===== config.mk =====
export PLATFORM = asap7
export DESIGN_NAME = qc_syndrome_accumulator
export DESIGN_NICKNAME = d
export VERILOG_FILES = /design/src/rtl/qc_ldpc_pkg.sv /design/src/rtl/qc_token_delay.sv /design/src/rtl/qc_syndrome_accumulator.sv
export SDC_FILE = /design/constraint.sdc
export NUM_CORES = 1
export LEC_CHECK = 0
export BUFFER_PORTS_ARGS = -buffer_cell BUFx2_ASAP7_75t_R
export CAP_MARGIN = 40
export CORE_AREA = 1.5 1.5 17.4 17.6
export CORNER = WC
export CTS_CLUSTER_DIAMETER = 30
export DETAILED_ROUTE_END_ITERATION = 6
export DIE_AREA = 0 0 18.9 19.1
export PLACE_DENSITY = 0.64
export SLEW_MARGIN = 20
export SYNTH_ARGS = -nofsm -noshare
export SYNTH_HDL_FRONTEND = slang
export SYNTH_SLANG_ARGS = --single-unit

===== constraint.sdc =====
# times in ps, capacitances in fF
create_clock -name CLK -period 660 [get_ports CLK]
set_input_delay 66 -clock CLK [delete_from_list [all_inputs] [get_ports CLK]]
set_output_delay 66 -clock CLK [all_outputs]
set_load 1 [all_outputs]

===== src/rtl/qc_ldpc_pkg.sv =====
// Shared types and helpers for the QC-LDPC datapath blocks.
// Holds the delay-line token layout and the degree-counter width helper.
package qc_ldpc_pkg;

    localparam int MAXZ_DEF = 16;
    // Row tags are zero-extended into the token; ROW_W must not exceed this.
    localparam int TOKEN_ROW_W = 16;

    typedef struct packed {
        logic                   valid;
        logic                   last;
        logic [TOKEN_ROW_W-1:0] row;
    } token_t;

    function automatic int deg_w(input int max_deg);
        return $clog2(max_deg + 1);
    endfunction

endpackage


===== src/rtl/qc_token_delay.sv =====
// Fixed-depth shift register of beat tokens.
// Tracks accepted beats alongside the shifter pipeline.
module qc_token_delay
    import qc_ldpc_pkg::*;
#(
    parameter int DEPTH = 4
) (
    input  logic   CLK,
    input  logic   rst_n,
    input  token_t din,
    output token_t dout
);

    token_t stage [DEPTH];

    always_ff @(posedge CLK or negedge rst_n) begin
        if (!rst_n) begin
            for (int i = 0; i < DEPTH; i++) begin
                stage[i] <= '0;
            end
        end else begin
            stage[0] <= din;
            for (int i = 1; i < DEPTH; i++) begin
                stage[i] <= stage[i-1];
            end
        end
    end

    assign dout = stage[DEPTH-1];

endmodule


===== src/rtl/qc_syndrome_accumulator.sv =====
// Per-row XOR accumulator of rotated sub-blocks behind the circular shifter.
// Results leave through a 2-entry FIFO guarded by a credit on last beats.
module qc_syndrome_accumulator
    import qc_ldpc_pkg::*;
#(
    parameter int MAXZ          = MAXZ_DEF,
    parameter int SHIFT_LATENCY = 4,
    parameter int MAX_DEG       = 8,
    parameter int ROW_W         = 8,
    localparam int DEG_W        = deg_w(MAX_DEG)
) (
    input  logic             CLK,
    input  logic             rst_n,
    input  logic             in_valid,
    output logic             in_ready,
    input  logic             in_last,
    input  logic [ROW_W-1:0] in_row,
    input  logic [MAXZ-1:0]  sh_data,
    output logic             syn_valid,
    input  logic             syn_ready,
    output logic [MAXZ-1:0]  syn_data,
    output logic             syn_zero,
    output logic [ROW_W-1:0] syn_row,
    output logic [DEG_W-1:0] syn_deg,
    output logic             syn_err
);

    localparam logic [DEG_W-1:0] DEG_MAX = DEG_W'(MAX_DEG);

    typedef struct packed {
        logic [MAXZ-1:0]  data;
        logic             zero;
        logic [ROW_W-1:0] row;
        logic [DEG_W-1:0] deg;
        logic             err;
    } result_t;

    token_t tok_in;
    token_t tok_out;

    logic             accept;
    logic             exit_tok;
    logic             exit_last;
    logic             push;
    logic             pop;

    logic [MAXZ-1:0]  acc;
    logic [MAXZ-1:0]  acc_nxt;
    logic [DEG_W-1:0] deg;
    logic [DEG_W-1:0] deg_nxt;
    logic             err;
    logic             err_nxt;

    result_t          mem [2];
    result_t          res_new;
    result_t          head;
    logic             wr_ptr;
    logic             rd_ptr;
    logic [1:0]       fifo_count;
    logic [1:0]       lasts;

    assign accept = in_valid && in_ready;

    always_comb begin
        tok_in       = '0;
        tok_in.valid = accept;
        tok_in.last  = in_last;
        tok_in.row   = TOKEN_ROW_W'(in_row);
    end

    qc_token_delay #(
        .DEPTH (SHIFT_LATENCY)
    ) u_delay (
        .CLK   (CLK),
        .rst_n (rst_n),
        .din   (tok_in),
        .dout  (tok_out)
    );

    assign exit_tok  = tok_out.valid;
    assign exit_last = tok_out.valid && tok_out.last;
    assign push      = exit_last;
    assign pop       = syn_valid && syn_ready;

    assign acc_nxt = acc ^ sh_data;
    assign deg_nxt = (deg == DEG_MAX) ? DEG_MAX : deg + 1'b1;
    assign err_nxt = err | (deg == DEG_MAX);

    always_comb begin
        res_new      = '0;
        res_new.data = acc_nxt;
        res_new.zero = (acc_nxt == '0);
        res_new.row  = ROW_W'(tok_out.row);
        res_new.deg  = deg_nxt;
        res_new.err  = err_nxt;
    end

    always_ff @(posedge CLK or negedge rst_n) begin
        if (!rst_n) begin
            acc <= '0;
            deg <= '0;
            err <= 1'b0;
        end else if (exit_last) begin
            acc <= '0;
            deg <= '0;
            err <= 1'b0;
        end else if (exit_tok) begin
            acc <= acc_nxt;
            deg <= deg_nxt;
            err <= err_nxt;
        end
    end

    always_ff @(posedge CLK or negedge rst_n) begin
        if (!rst_n) begin
            mem[0]     <= '0;
            mem[1]     <= '0;
            wr_ptr     <= 1'b0;
            rd_ptr     <= 1'b0;
            fifo_count <= '0;
        end else begin
            if (push) begin
                mem[wr_ptr] <= res_new;
                wr_ptr      <= ~wr_ptr;
            end
            if (pop) begin
                rd_ptr <= ~rd_ptr;
            end
            unique case ({push, pop})
                2'b10:   fifo_count <= fifo_count + 2'd1;
                2'b01:   fifo_count <= fifo_count - 2'd1;
                default: fifo_count <= fifo_count;
            endcase
        end
    end

    // Last beats in flight already own a FIFO slot.
    always_ff @(posedge CLK or negedge rst_n) begin
        if (!rst_n) begin
            lasts <= '0;
        end else begin
            unique case ({accept && in_last, exit_last})
                2'b10:   lasts <= lasts + 2'd1;
                2'b01:   lasts <= lasts - 2'd1;
                default: lasts <= lasts;
            endcase
        end
    end

    assign in_ready = ({1'b0, fifo_count} + {1'b0, lasts}) < 3'd2;

    assign head      = mem[rd_ptr];
    assign syn_valid = (fifo_count != 2'd0);
    assign syn_data  = syn_valid ? head.data : '0;
    assign syn_zero  = syn_valid && head.zero;
    assign syn_row   = syn_valid ? head.row : '0;
    assign syn_deg   = syn_valid ? head.deg : '0;
    assign syn_err   = syn_valid && head.err;

endmodule


==> summary.txt <==
Worst setup path
  – Critical path arrival: 498 ps
  – Crit Path Class: flip-flop to output pin
  – Family with the most delay on the worst path: flip-flops
  – Reg-to-reg setup timing slack: 202 ps
  – Critical-path maximum fanout: 29
  – Crit path top cell by count: BUFx2
  – CP Buf/Inv Count: 2
  – Crit path cell chain: NAND2x1, BUFx2, OA211x2, BUFx2
  – Worst Setup End Kind: output pin
  – CP required: 594 ps
  – Critical Path Start Type: flip-flop
  – Largest stage delay on the critical path: 128 ps
  – Critical Path Slowest Stage Cell: DFFASRHQNx1

Clock network
  – Worst-Skew Late Latency: about 120 ps
  – Clock buffer depth: 2
  – Clk slew on worst S/H paths: 22 ps
  – H-Tree Depth: 4
  – CTS tree: built
  – Num CTS Buffers: 17
  – Sink Count: 127
  – Root Buffer: BUFx4

STA
  – Final setup fails: 0
  – Setup TNS: 0 ps
  – Max Clock Skew: 7.68 ps
  – Fin worst setup slack: 96.0 ps
  – Final hold vios: 0
  – Final Cycle Share: a little under nine tenths
  – Worst-margin pin slew: 239 ps
  – Slew Viols, Final: 0
  – Final hold slack: 5.92 ps
  – Relative slew slack: 25.4%
  – Highest clock rate: 1770 MHz
  – Unrepaired setup endpoints after global routing: false
  – Period minus WS final: 564 ps

Placed design
  – RD Place Congestion: ~0.52
  – Dpl hpwl: 1050 um
  – Post-place setup slack: 211 ps
  – Post-Place Cells: 831
  – I/O Buffers: 60
  – Area after DPL: roughly 96 um2

Global routing
  – Total grt overflow: 0
  – Global Route M3 Usage: 10.5%
  – Most Crowded Layer GR: M2
  – Global-route wire length before repair: 2490 um
  – Largest net degree at the start of global routing: 80
  – Global Route Usage Sum: around 5.4%
  – M4 global-route usage: between 2 and 2.5%
  – M2 Usage GRT: 12.3%
  – Vias in the first global route: 4,964

Final layout
  – Synthesis-to-finish area growth: 21.9%
  – Fill cells: approximately 1.3k
  – Area of the multi-input gates: 29.8 um2
  – Cell area after layout: 106 um2
  – Share of layout cells above drive strength 1: 34.1%
  – Reg area: a little under 50 um2
  – # diodes: 0
  – Final #Nets: 811
  – Layout Cells excl Fill: 912

Floorplan
  – Die W: 18.9 um
  – Num rows: 59
  – Initial Util: 34.4%
  – Height of the die: 19.1 um
  – Die ar.: approximately 360 um2
  – I/O Pins: 61
  – Core Region: about 250 um2

Synthesis
  – Syn avg cell area: 0.150 um2
  – Mapped cell area: 87.1 um2
  – Sequential fraction of the synthesis area: 55.3%
  – Post-Synthesis Cells: 581
  – Synth Register Bits: 127
  – YS warnings: 1
  – Count of different cell masters after synthesis: 30

Hold path
  – Hold Path Class: primary input to flip-flop

Route
  – Detailed Route Iter0 Violations: about 120
  – Via count: roughly 5.4k
  – Pre-antenna DRT Iters: 4
  – DRT antenna net count: 0
  – DR WL/cell: 1.71 um
  – Via density: 5.89
  – # DRC: 0
  – Final WL: around 1600 um

Job
  – Max cap viols: 0

Pwr
  – Max IR drop VDD: 0.00161 V
  – Leak: 1100 nW
  – Pwr per Cell Area: 3950 nW/um2

Run status
  – Run status: complete, no violations
[cells in the mapped netlist, drive strengths merged]
| cell | number | area, um2 |
|---|---|---|
| DFFASRHQN | 127 | 48.1 |
| INV | 99 | 4.33 |
| BUF | 63 | 4.78 |
| NAND2 | 63 | 5.51 |
| AO21 | 56 | 4.91 |
| OA211 | 33 | 3.85 |
| OA21 | 31 | 3.16 |
| AND3 | 26 | 2.27 |
| AND2 | 25 | 2.19 |
| XNOR2 | 23 | 3.70 |
| AOI21 | 9 | 1.05 |
| NOR2 | 6 | 0.642 |
| OR4 | 5 | 0.525 |
| AO22 | 2 | 0.262 |
| AO31 | 2 | 0.467 |
| OR2 | 2 | 0.204 |
| OR3 | 2 | 0.175 |
| XOR2 | 2 | 0.321 |
| AND5 | 1 | 0.117 |
| AO32 | 1 | 0.117 |
| NAND3 | 1 | 0.160 |
| OAI21 | 1 | 0.117 |
| TIEHI | 1 | 0.0437 |
[metrics by stage]
step	power [mW]	utilization [%]
after floorplan	0.210	-
after global placement	0.224	38.1
after detailed placement	0.225	38.1
after CTS	0.423	41.6
after global routing	0.436	41.9
final	0.419	41.9
[logic make-up after synthesis]
kind of cell	synth area share [%]
AOI/OAI and AO/OA	16.0
buffers and inverters	10.5
other	0.0502
and+or+nand+nor	13.5
xor gates and xnor gates	4.62
DFF	55.3
[final timing paths]
check / startpoint / cells past startpoint / end
setup / recovery: fifo_count[0]$_DFFE_PN0P_ / 4 / syn_data[4]
min in group asynchronous: rst_n / 4 / acc[6]$_DFFE_PN0P_
hold reg to reg: u_delay.stage[21]$_DFF_PN0_ / 1 / u_delay.dout[3]$_DFF_PN0_
hold / removal: in_valid / 3 / u_delay.stage[71]$_DFF_PN0_
setup reg to reg: u_delay.dout[17]$_DFF_PN0_ / 4 / mem[55]$_DFFE_PN0P_
max in group asynchronous: rst_n / 6 / u_delay.dout[17]$_DFF_PN0_
[cell usage in the layout, fill, tap and decap left out, types with 4 or more instances in the layout]
cell         Yosys  layout
OA21x2          31      31
TIEHIx1          1     127
NAND2x1         63      63
AOI21x1          9       9
AND2x2          25      25
AND3x1          26      26
XNOR2x2         22      22
NOR2x1           4       4
OA211x2         33      33
BUFx8            0       5
AO21x1          55      55
BUFx2           58     114
DFFASRHQNx1    127     127
BUFx10           0      20
INVx1           99      99
OR4x1            4       4
[per-layer routing]
metal	up-vias	wire length, um
M7	-	0
M2	3021	636
M1	2079	-
M6	0	0
M4	40	119
M3	234	764
M5	0	43
[registers in the layout, indices dropped and copies added (netlist names)]
| signal | count |
|---|---|
| fifo_count | 2 |
| err | 1 |
| acc | 16 |
| u_delay.stage | 30 |
| u_delay.dout | 10 |
| rd_ptr | 1 |
| deg | 4 |
| mem | 60 |
| wr_ptr | 1 |
| lasts | 2 |
[area by class of cell]
cell class	instances	area share, %
clock buffers	29	4.98
clock inverters	2	0.137
inverters	99	4.08
multi-input cells	291	28.1
flip-flops and latches	127	45.4
well taps	118	3.24
tie cells	127	5.24
repair buffers	119	8.89
[tightest hold or removal path: stages]
cell	delay, ps
BUFx2	23
BUFx2	31
AND2x2	31
[timing repair]
item | in CTS | in global routing
hold endpoints to repair | 68 | 9
hold buffers | 44 | 2
setup buffers | 0 | 0
gates resized for setup | 0 | 0
[power by group]
group | switching, mW | internal, mW | leakage, nW | total (mW)
Sequential | 0.00490 | 0.116 | 255 | 0.121
Clock | 0.0667 | 0.127 | 108 | 0.194
Combinational | 0.0515 | 0.0516 | 740 | 0.104
Total | 0.123 | 0.294 | 1100 | 0.419
Note: power is estimated with default switching activity, not from simulation.
